## config.mk

```make
export PLATFORM = asap7
export DESIGN_NAME = debug_data_sender
export DESIGN_NICKNAME = d
export VERILOG_FILES = /design/src/rtl/debug_data_sender.sv
export SDC_FILE = /design/constraint.sdc
export NUM_CORES = 1
export LEC_CHECK = 0
export BUFFER_PORTS_ARGS = -buffer_cell BUFx3_ASAP7_75t_R
export CORE_MARGIN = 1
export CORE_UTILIZATION = 52
export CORNER = TC
export CTS_CLUSTER_DIAMETER = 50
export CTS_CLUSTER_SIZE = 10
export DETAILED_ROUTE_END_ITERATION = 10
export PLACE_DENSITY = 0.79
export SYNTH_ARGS = -nofsm -noshare
export SYNTH_HDL_FRONTEND = slang
export SYNTH_SLANG_ARGS = --single-unit
```

## constraint.sdc

```tcl
# times in ps, capacitances in fF
create_clock -name clk -period 266 [get_ports clk]
set_clock_uncertainty 5 [all_clocks]
set_input_delay 0 -clock clk [delete_from_list [all_inputs] [get_ports clk]]
set_output_delay 0 -clock clk [all_outputs]
set_load 1 [all_outputs]
```

## src/rtl/debug_data_sender.sv

```systemverilog
// Debug snapshot streamer: on request, sends PC, cycle count, register file and data memory
// MSB byte first to the UART TX. Optional trailing XOR checksum byte via DBG_SEND_CHECKSUM_EN.
//
// state      | meaning
// -----------+----------------------------------------------------------
// S_IDLE     | waiting for is_start_send, snapshot latched on accept
// S_LOAD     | debug read address for word w on the ports
// S_LATCH    | selected word captured, first byte staged with tx start
// S_SEND     | os_tx_start high for this single cycle
// S_WAIT_TX  | holding byte until is_tx_done
// S_CHK      | checksum byte tx start cycle (checksum build only)
// S_CHK_WAIT | waiting for checksum byte tx done (checksum build only)
// S_DONE     | os_done_send high for this single cycle
module debug_data_sender #(
    parameter int N_REGS      = 32,
    parameter int REG_ADDR_W  = 5,
    parameter int N_MEM_WORDS = 32,
    parameter int MEM_ADDR_W  = 5
) (
    input  logic                  clk,
    input  logic                  rst,
    input  logic                  is_start_send,
    input  logic [31:0]           i_pc,
    input  logic [31:0]           i_clk_count,
    output logic [REG_ADDR_W-1:0] o_reg_addr,
    input  logic [31:0]           i_reg_data,
    output logic [MEM_ADDR_W-1:0] o_mem_addr,
    input  logic [31:0]           i_mem_data,
    output logic [7:0]            o_tx_data,
    output logic                  os_tx_start,
    input  logic                  is_tx_done,
    output logic                  os_done_send
);

    localparam int N_WORDS = 2 + N_REGS + N_MEM_WORDS;
    localparam int W_W     = $clog2(N_WORDS + 1);

    localparam logic [W_W-1:0] W_LAST = W_W'(N_WORDS - 1);
    localparam logic [W_W-1:0] W_CNT  = W_W'(1);
    localparam logic [W_W-1:0] W_REG0 = W_W'(2);
    localparam logic [W_W-1:0] W_MEM0 = W_W'(2 + N_REGS);

    typedef enum logic [2:0] {
        S_IDLE,
        S_LOAD,
        S_LATCH,
        S_SEND,
        S_WAIT_TX,
`ifdef DBG_SEND_CHECKSUM_EN
        S_CHK,
        S_CHK_WAIT,
`endif
        S_DONE
    } state_t;

    state_t         state;
    logic [W_W-1:0] w;
    logic [1:0]     b;
    logic [31:0]    word_q;
    logic [31:0]    pc_q;
    logic [31:0]    cnt_q;
`ifdef DBG_SEND_CHECKSUM_EN
    logic [7:0]     chk;
`endif

    logic [W_W-1:0] w_inc;
    logic [31:0]    sel_word;
    logic [1:0]     b_inc;
    logic [7:0]     next_byte;

    function automatic logic [7:0] byte_of(input logic [31:0] wd, input logic [1:0] idx);
        logic [7:0] r;
        r = wd[7:0];
        case (idx)
            2'd0:    r = wd[31:24];
            2'd1:    r = wd[23:16];
            2'd2:    r = wd[15:8];
            default: r = wd[7:0];
        endcase
        return r;
    endfunction

    assign w_inc     = w + W_W'(1);
    assign b_inc     = b + 2'd1;
    assign next_byte = byte_of(word_q, b_inc);

    // Read ports return data one cycle after the address, which is exactly the LATCH cycle.
    always_comb begin
        sel_word = i_mem_data;
        if (w == '0)
            sel_word = pc_q;
        else if (w == W_CNT)
            sel_word = cnt_q;
        else if (w < W_MEM0)
            sel_word = i_reg_data;
    end

    always_ff @(posedge clk or negedge rst) begin
        if (!rst) begin
            state        <= S_IDLE;
            w            <= '0;
            b            <= '0;
            word_q       <= '0;
            pc_q         <= '0;
            cnt_q        <= '0;
            o_reg_addr   <= '0;
            o_mem_addr   <= '0;
            o_tx_data    <= '0;
            os_tx_start  <= 1'b0;
            os_done_send <= 1'b0;
`ifdef DBG_SEND_CHECKSUM_EN
            chk          <= '0;
`endif
        end else begin
            case (state)
                S_IDLE: begin
                    if (is_start_send) begin
                        pc_q  <= i_pc;
                        cnt_q <= i_clk_count;
                        w     <= '0;
                        b     <= '0;
`ifdef DBG_SEND_CHECKSUM_EN
                        chk   <= '0;
`endif
                        state <= S_LOAD;
                    end
                end

                S_LOAD: begin
                    state <= S_LATCH;
                end

                S_LATCH: begin
                    word_q      <= sel_word;
                    b           <= '0;
                    o_tx_data   <= sel_word[31:24];
                    os_tx_start <= 1'b1;
`ifdef DBG_SEND_CHECKSUM_EN
                    chk         <= chk ^ sel_word[31:24];
`endif
                    state       <= S_SEND;
                end

                S_SEND: begin
                    os_tx_start <= 1'b0;
                    state       <= S_WAIT_TX;
                end

                S_WAIT_TX: begin
                    if (is_tx_done) begin
                        if (b != 2'd3) begin
                            b           <= b_inc;
                            o_tx_data   <= next_byte;
                            os_tx_start <= 1'b1;
`ifdef DBG_SEND_CHECKSUM_EN
                            chk         <= chk ^ next_byte;
`endif
                            state       <= S_SEND;
                        end else if (w == W_LAST) begin
`ifdef DBG_SEND_CHECKSUM_EN
                            o_tx_data   <= chk;
                            os_tx_start <= 1'b1;
                            state       <= S_CHK;
`else
                            os_done_send <= 1'b1;
                            state        <= S_DONE;
`endif
                        end else begin
                            // Address goes out on entry to LOAD so it is stable for the whole LOAD cycle.
                            w <= w_inc;
                            if (w_inc >= W_REG0 && w_inc < W_MEM0)
                                o_reg_addr <= REG_ADDR_W'(w_inc - W_REG0);
                            else if (w_inc >= W_MEM0)
                                o_mem_addr <= MEM_ADDR_W'(w_inc - W_MEM0);
                            state <= S_LOAD;
                        end
                    end
                end

`ifdef DBG_SEND_CHECKSUM_EN
                S_CHK: begin
                    os_tx_start <= 1'b0;
                    state       <= S_CHK_WAIT;
                end

                S_CHK_WAIT: begin
                    if (is_tx_done) begin
                        os_done_send <= 1'b1;
                        state        <= S_DONE;
                    end
                end
`endif

                S_DONE: begin
                    os_done_send <= 1'b0;
                    state        <= S_IDLE;
                end

                default: begin
                    os_tx_start  <= 1'b0;
                    os_done_send <= 1'b0;
                    state        <= S_IDLE;
                end
            endcase
        end
    end

endmodule

```

==> impl_metrics.yaml, run 1 <==
run_status:
  status: "complete, but fails checks"
  failed_checks: "setup timing"
route:
  drc: 0
  drtIter0Drc: 280
  wl_per_cell_um: 2.51
  ant_nets: 0
  firstDrtPassIters: 4
  num_vias: 11700
  totalWireLength_mm: 4.06
  routed_via_density: 7.22
synthesis:
  ys_top_cells_by_area: "DFFASRHQNx1 45%, AO21x1 9.3%, OA211x2 5.6%"
  synth.distinct_cells: 39
  synth.avg_cell_area_um2: 0.146
  yosys_warnings: 1
  netlist_top_cells_count: "128 x DFFASRHQNx1, 114 x AO21x1, 69 x NOR2x1"
  synthArstFlopShare: 1.00
  synth-seq-cells: 128
  yosysSeqAreaShare: 0.452
  yosys.area.top_type: "DFFASRHQNx1"
  synth.top_cell.area_share: 0.452
  netlist_area_um2: 107
  netlist_instances: 738
  yosys.cell_count.top_type: "DFFASRHQNx1"
  synth_ff_type: "DFFASRHQNx1"
layout:
  nNetsFinal: 1632
  drive_above_1_share: 0.578
  multiInputGateArea_um2: 51.6
  n_antenna_cell: 0
  register_area_um2: 48.5
  area_growth_pct: 59.7
  fill_cells: 603
pwr:
  switching_power_mw: 1.12
  p_per_area_nw_per_um2: 18300
  ir_worst_vdd_uv: 7400
  p_seq_frac: 0.352
  p_clk_frac: 0.192
  internal_power_mw: 2.02
  report.power.total_mw: 3.14
  power_frac_comb: 0.456
  p_leak_nw: 147
  switching_share: 0.357
timing:
  fin_ws_ps: -35.2
  min_period_ps: 301
  timing.final.crit_share: 1.13
  worst_slew_pin_slew_ps: 189
  finalMaxSlewViolations: 0
  fmax_ghz: 3.32
  rsz0062_at_grt: "yes"
  relSlewSlack: 0.410
  hold_viol_final: 0
  tns_ps: -1315
  setup_viol: 57
grt:
  grt_overflow: 0
  track_usage: 0.143
  first_global_vias: 9532
  grt_max_degree: 44
  grt_pass1_wl_mm: 4.83
critical_path:
  slowest_stage: "DFFASRHQNx1"
  required_ps: 327
  r2r-start: "w[3]"
  cpPeakStageDelay_ps: 78
  crit_type: "reg -> reg"
  crit_path_end_kind: "flop"
  critPathBufInv: 2
  cp_max_fo: 10
  critPathLaunch: "w[3]"
  crit_path_start_kind: "flop"
  cp.arrival_ps: 363
  crit_family: "compound AO/OA/AOI/OAI gates"
  crit_chain: "AND4x2 > BUFx6f > BUFx12f > OA211x2 > AO21x1 > OA21x2 > AO21x2"
worst_hold_path:
  hp-class: "in -> reg"
  hold_start: "i_mem_data[11]"
die:
  initial_core_util: 0.535
  ios: 152
  coreArea_um2: 201
  die_y_um: 16.4
  die_w_um: 16.4
  die_area_um2: 268
  rows: 52
clock_network:
  cts_tree: "built"
  numCtsBuffers: 17
  h-tree-depth: 4
  clockBufferDepth: 2
  clock_latency_ps: 87
  clock-root-buffer: "BUFx4"
  clk_pin_slew_ps: 15
  cts.sinks: 128
flow_run:
  max_cap_violations: 0
place:
  gp_congestion: 0.606
  dp_hpwl_mm: 1.97
  numPortBuffers: 151
  post-place-ws_ps: -22.8
layout make-up:
cell class,instances,share of cell area
timing repair buffer,678,0.327
multi-input combinational,508,0.301
sequential,128,0.283
tie,128,0.0326
clock buffer,28,0.0278
tap,104,0.0177
inverter,39,0.0100
clock inverter,3,0.00136
flip-flops by register name (all words and copies together), names as in the netlist:
signal	cells
o_reg_addr	5
o_mem_addr	5
w	7
cnt_q	32
word_q	32
pc_q	32
os_tx_start	1
state	3
os_done_send	1
o_tx_data	8
b	2
what timing repair did:
item	CTS	global route
hold buffers	238	190
resized for setup	17	5
pin swaps	20	15
cloned	3	1
endpoints found under the hold margin	247	90
setup buffers	6	6
endpoints found under the setup margin	77	119
tightest hold or removal path, stage by stage:
cell and delay (ps):
BUFx2 15, BUFx3 16, AO21x1 24, OA21x2 25, AO221x1 24
cells in the final DEF (no fill, tap or decap), types with 14 or more instances in the layout:
master and instances:
NAND2x1 40, INVx1 38, OA21x2 47, BUFx2 435, BUFx3 205, NOR2x1 68
OA211x2 52, AO21x1 114, DFFASRHQNx1 128, BUFx10 20, OAI21x1 29, AND2x2 14
OR3x1 31, TIEHIx1 128, AO21x2 21, BUFx6f 38
power groups by stage:
stage	Clock (mW)	Combinational, mW	Sequential [mW]
after floorplan	0	0.967	1.04
after global placement	0	1.19	1.10
after detailed placement	0	1.20	1.10
after CTS	0.584	1.28	1.09
after global routing	0.614	1.46	1.11
final	0.601	1.43	1.11
worst paths after layout:
path	cells past startpoint	to	slack (ps)
max	7	word_q[17]	-35
min	5	word_q[11]	0.4
max reg2reg	7	word_q[17]	-35
min reg2reg	1	o_tx_data[3]	52
max in group asynchronous	6	pc_q[25]	131
min in group asynchronous	6	cnt_q[0]	2
cell families after synthesis:
| family | Yosys count | synth area share |
|---|---|---|
| and+or+nand+nor | 205 | 0.176 |
| xor gates and xnor gates | 4 | 0.00597 |
| other | 1 | 0.000407 |
| buffers and inverters | 102 | 0.0728 |
| DFF | 128 | 0.452 |
| AOI/OAI and AO/OA | 298 | 0.293 |
through the flow:
stage          instances  utilization  hold slack (ps)  area, µm²
6_report            1616        0.854            0.445        172
5_1_grt             1616        0.854            -1.97        172
4_1_cts             1419        0.780            -38.0        157
3_5_place_dp        1141        0.661             17.4        133
3_3_place_gp        1141        0.661             17.5        133
2_1_floorplan        865            -            -26.2        113
metal layers:
layer	global-route usage	vias to the layer above	wire (µm)
M1	-	3991	-
M2	0.298	5913	1020
M3	0.309	1502	2140
M4	0.0385	265	625
M5	0.0538	4	270
M6	0	0	2
M7	0	-	0
Note: power is estimated with default switching activity, not from simulation.
==> run 2, diff against run 1 <==
--- a/config.mk
+++ b/config.mk
@@ -12,6 +12,7 @@
 export CTS_CLUSTER_DIAMETER = 50
 export CTS_CLUSTER_SIZE = 10
 export DETAILED_ROUTE_END_ITERATION = 10
+export HOLD_SLACK_MARGIN = 6.0
 export PLACE_DENSITY = 0.79
 export SYNTH_ARGS = -nofsm -noshare
 export SYNTH_HDL_FRONTEND = slang
==> run 2 against run 1 <==
  * The run still ends with setup timing unresolved
  * Global-route usage decreased by 0.11 points
  * Clock-buffer cell count unchanged
  * Die area did not move
  * Sequential share of layout area down 0.73 points
  * Critical path depth is 1 lower
  * Register-to-register slack worse by 8 ps
  * Maximum frequency down 2.5%
  * Via count increased by 5.1%
  * Wire length grew 5.9%
  * Critical path type unchanged
  * Largest cell class unchanged
  * Largest power group unchanged
  * Highest routed layer unchanged
==> impl_metrics.yaml, run 2 (synthesis gave the netlist of run 1 again) <==
timing:
  fin_ws_ps: -43.0
  hold_viol_final: 0
  timing.final.crit_share: 1.16
  setup_viol: 97
  worst_slew_pin_slew_ps: 208
  min_period_ps: 309
  rsz0062_at_grt: "yes"
  fmax_ghz: 3.24
  relSlewSlack: 0.350
  finalMaxSlewViolations: 0
layout:
  area_growth_pct: 64.0
  n_antenna_cell: 0
  final_common_cell: "BUFx2"
  drive_above_1_share: 0.599
  final_cell_mix: "443 x BUFx2, 208 x BUFx3, 128 x DFFASRHQNx1, 128 x TIEHIx1, 114 x AO21x1"
  top_regs: "cnt_q (32), pc_q (32), word_q (32)"
  final_cells: 1635
  nNetsFinal: 1651
critical_path:
  critPathBufInv: 1
  required_ps: 326
  critical_path_depth: 6
  crit_path_end_kind: "flop"
  slowest_stage: "DFFASRHQNx1"
  crit_family: "simple AND/OR/NAND/NOR gates"
  r2r-start: "w[2]"
  crit_chain: "AND5x1 > AND3x4 > BUFx24 > NAND2x1 > OA21x2 > AO21x1"
  cp.arrival_ps: 369
  cp_max_fo: 30
  r2r_cells: 6
  crit_path_start_kind: "flop"
  cpPeakStageDelay_ps: 83
  cp-endpoint: "word_q[19]"
  crit_type: "reg -> reg"
  critPathLaunch: "w[2]"
  reg2reg_to: "word_q[19]"
  r2r_slack_ps: -43
die:
  initial_core_util: 0.535
  die_w_um: 16.4
  die_area_um2: 268
  die_y_um: 16.4
  rows: 52
  coreArea_um2: 201
  ios: 152
flow_run:
  max_cap_violations: 0
clock_network:
  cts.sinks: 128
  cts_tree: "built"
  h-tree-depth: 4
  clock-root-buffer: "BUFx4"
  numCtsBuffers: 17
  clockBufferDepth: 2
  clk_pin_slew_ps: 15
  clock_latency_ps: 86
run_status:
  failed_checks: "setup timing"
  status: "complete, but fails checks"
place:
  dp_hpwl_mm: 1.97
  numPortBuffers: 151
  gp_congestion: 0.606
  post-place-cells: 1141
route:
  firstDrtPassIters: 4
  num_vias: 12300
  wl_m3_mm: 2.21
  routed_via_density: 7.50
  m2Wirelength_mm: 1.04
  drc: 0
  dr_wl_m4_um: 707
  ant_nets: 0
  wl_per_cell_um: 2.63
  drtIter0Drc: 464
  totalWireLength_mm: 4.30
pwr:
  p_leak_nw: 155
  ir_worst_vdd_uv: 7330
  p_per_area_nw_per_um2: 18600
  report.power.total_mw: 3.28
grt:
  track_usage: 0.142
  grt_max_degree: 44
  first_global_vias: 9504
  grt_pass1_wl_mm: 4.79
  grt_overflow: 0
worst_hold_path:
  hp-class: "in -> async"
-- run 2: cell count changes in the layout (fill, tap and decap cells not counted) --
cell	change
BUFx2	+8
NAND2x1	+1
BUFx3	+3
BUFx6f	-3
BUFx4	+1
NOR2x2	+25
NAND2x2	-1
NOR2x1	-25
BUFx12f	+10
-- run 2: power by group --
part	total (mW)	switching [mW]	internal, mW
Combinational	1.56	0.701	0.856
Clock	0.600	0.240	0.360
Sequential	1.12	0.247	0.878
-- run 2: tightest hold or removal path: cells and delay by family --
| kind | cells | cell delay, ps |
|---|---|---|
| buffers and inverters | 5 | 141 |
-- run 2: repair_timing --
item,in CTS,in global routing
setup endpoints to repair,77,117
gates resized for setup,17,51
setup buffers,6,17
hold buffers,238,198
gates cloned,3,2
hold endpoints to repair,250,93
pin swaps,20,18
-- run 2: area by class of cell --
type,instances,area [µm²]
Clock buffer,28,4.77
Clock inverter,3,0.233
Fill cell,493,24.8
Inverter,39,1.72
Multi-Input combinational cell,508,53.0
Sequential cell,128,48.5
Tap cell,104,3.03
Tie cell,128,5.60
Timing Repair Buffer,697,59.3
-- run 2: worst min-delay path by stage --
stage	from	to	slack [ps]	cells past startpoint
final	rst	cnt_q[8]	6	5
after global routing	is_tx_done	state[1]	6	6
after detailed placement	rst	cnt_q[8]	17	1
after CTS	i_pc[10]	pc_q[10]	-38	4
after global placement	rst	cnt_q[6]	18	1
after floorplan	rst	b[0]	-26	0
-- run 2: per-layer routing --
metal | up-vias | track usage | part of all wire
M5 | 2 | 0.0526 | 0.080
M1 | 4029 | - | -
M7 | - | 0 | 0
M4 | 326 | 0.0375 | 0.16
M2 | 6141 | 0.296 | 0.24
M3 | 1772 | 0.307 | 0.51
M6 | 0 | 0 | 0.00047
-- run 2: metrics by stage --
stage	utilization	instance area [µm²]	setup WS (ps)	hold slack, ps	setup TNS, ps
after floorplan	-	113	-14.8	-26.2	-295
after global placement	0.661	133	-16.7	17.5	-572
after detailed placement	0.661	133	-22.8	17.4	-674
after CTS	0.780	157	-21.8	-38.0	-752
after global routing	0.876	176	-47.8	6.00	-2198
final	0.876	176	-43.0	6.25	-1805
==> run 3, diff against run 2 <==
--- a/config.mk
+++ b/config.mk
@@ -14,6 +14,7 @@
 export DETAILED_ROUTE_END_ITERATION = 10
 export HOLD_SLACK_MARGIN = 6.0
 export PLACE_DENSITY = 0.79
+export SKIP_CTS_REPAIR_TIMING = 1
 export SYNTH_ARGS = -nofsm -noshare
 export SYNTH_HDL_FRONTEND = slang
 export SYNTH_SLANG_ARGS = --single-unit
==> run 3 against run 2 <==
  * Combinational power fell by 15%
  * Design area shrank 11%
  * The flow finishes with violations (hold timing, setup timing)
  * Worst hold slack got worse by 42 ps
  * Largest power group unchanged
  * Non-clock buffer count shrank 213
  * Clock power is 2% lower
  * Sequential share of layout area grew 3.3 points
  * Via count decreased by 19%
  * Largest cell class is now multi-input gates
  * Critical path depth is 1 higher
==> impl_metrics.yaml, run 3 (synthesis gave the netlist of run 1 again) <==
critical_path:
  cp.arrival_ps: 352
  cp_max_fo: 9
  slowest_stage: "DFFASRHQNx1"
  required_ps: 325
  crit_path_start_kind: "flop"
  cpPeakStageDelay_ps: 76
  crit_chain: "AND4x2 > BUFx6f > BUFx3 > OA211x2 > AO21x1 > OA21x2 > AO21x2"
  crit_type: "reg -> reg"
  crit_path_end_kind: "flop"
route:
  drc: 0
  m2Wirelength_um: 930
  routed_via_density: 6.95
  drtIter0Drc: 196
  num_vias: 9887
  top_layer_used: "M7"
  dr_wl_m4_um: 382
  ant_nets: 0
  totalWireLength_mm: 3.05
  wl_per_cell_um: 2.14
  wl_m3_mm: 1.59
  firstDrtPassIters: 4
timing:
  setup_viol: 55
  tns_ps: -996
  worst_slew_pin_slew_ps: 183
  fmax_ghz: 3.41
  timing.final.crit_share: 1.10
  fin_ws_ps: -26.9
  finalMaxSlewViolations: 0
  hold_viol_final: 68
  whs_ps: -36.2
  rsz0062_at_grt: "yes"
  relSlewSlack: 0.429
  min_period_ps: 293
pwr:
  p_seq_frac: 0.363
  p_clk_frac: 0.196
  ir_worst_vdd_uv: 6700
  p_per_area_nw_per_um2: 19000
  switching_share: 0.341
  switching_power_mw: 1.02
  power_frac_comb: 0.441
  p_leak_nw: 133
  internal_power_mw: 1.97
layout:
  final_cells: 1422
  nNetsFinal: 1438
  fill_cells: 869
  area_growth_pct: 46.5
  fin_util: 0.783
  final_cell_mix: "245 x BUFx2, 202 x BUFx3, 128 x DFFASRHQNx1, 128 x TIEHIx1, 114 x AO21x1"
  final_common_cell: "BUFx2"
  n_antenna_cell: 0
  drive_above_1_share: 0.519
  finalInstanceArea_um2: 157
  top_regs: "cnt_q (32), pc_q (32), word_q (32)"
clock_network:
  clock-root-buffer: "BUFx4"
  clk_pin_slew_ps: 15
  numCtsBuffers: 17
  clockBufferDepth: 2
  h-tree-depth: 4
  clock_latency_ps: 85
  cts_tree: "built"
  cts.sinks: 128
grt:
  track_usage: 0.118
  grt_overflow: 0
  grt_pass1_wl_mm: 3.98
  grt_max_degree: 44
  first_global_vias: 7841
die:
  die_area_um2: 268
  die_w_um: 16.4
  ios: 152
  initial_core_util: 0.535
  rows: 52
  coreArea_um2: 201
  die_y_um: 16.4
place:
  gp_congestion: 0.606
  post-place-cells: 1141
  place_area_um2: 133
  numPortBuffers: 151
  dp_hpwl_mm: 1.97
flow_run:
  max_cap_violations: 0
run_status:
  failed_checks: "hold timing, setup timing"
  status: "complete, but fails checks"
worst_hold_path:
  hp-class: "in -> reg"
[run 3: changes by cell type in the layout (fill, tap and decap cells not counted), moves of 4 or more]
cell,before,now
BUFx12f,12,1
NOR2x2,26,2
NAND2x1,41,37
BUFx3,208,202
BUFx2,443,245
NAND2x2,2,6
NOR2x1,43,67
[run 3: power groups by stage]
stage                     clock network, mW  logic [mW]  registers (mW)
after floorplan                           0       0.967            1.04
after detailed placement                  0        1.20            1.10
after global routing                  0.606        1.37            1.09
after global placement                    0        1.19            1.10
after CTS                             0.584        1.21            1.09
final                                 0.586        1.32            1.09
[run 3: area by class of cell]
type,count,area (µm²),share of cell area
multi-input cells,508,51.7,0.329
flip-flops and latches,128,48.5,0.308
repair buffers,484,41.7,0.265
tie cells,128,5.60,0.0356
clock buffers,28,4.77,0.0303
well taps,104,3.03,0.0193
inverters,39,1.72,0.0109
clock inverters,3,0.233,0.00148
[run 3: per-stage QoR]
stage,power (mW),worst slack (ps)
after floorplan,2.01,-14.8
after global placement,2.28,-16.7
after detailed placement,2.30,-22.8
after CTS,2.88,-25.5
after global routing,3.07,-30.4
final,3.00,-26.9
[run 3: worst paths after layout]
kind | slack (ps) | from | depth (start not counted) | to
max | -27 | w[1] | 7 | word_q[2]
min | -36 | i_pc[0] | 4 | pc_q[0]
max reg2reg | -27 | w[1] | 7 | word_q[2]
min reg2reg | 52 | o_tx_data[3] | 1 | o_tx_data[3]
max in group asynchronous | 101 | rst | 7 | pc_q[28]
min in group asynchronous | 21 | rst | 7 | cnt_q[30]
[run 3: layer usage]
layer  vias up  GRT usage
M7           -          0
M2        5188      0.273
M3         948      0.235
M6           2          0
M5           2     0.0378
M4         143     0.0341
M1        3604          -
[run 3: critical path: cells and delay by family (launching register included)]
kind	cells	cell delay, ps
compound gates	4	86
flops	1	76
simple gates	1	54
buf+inv	2	47
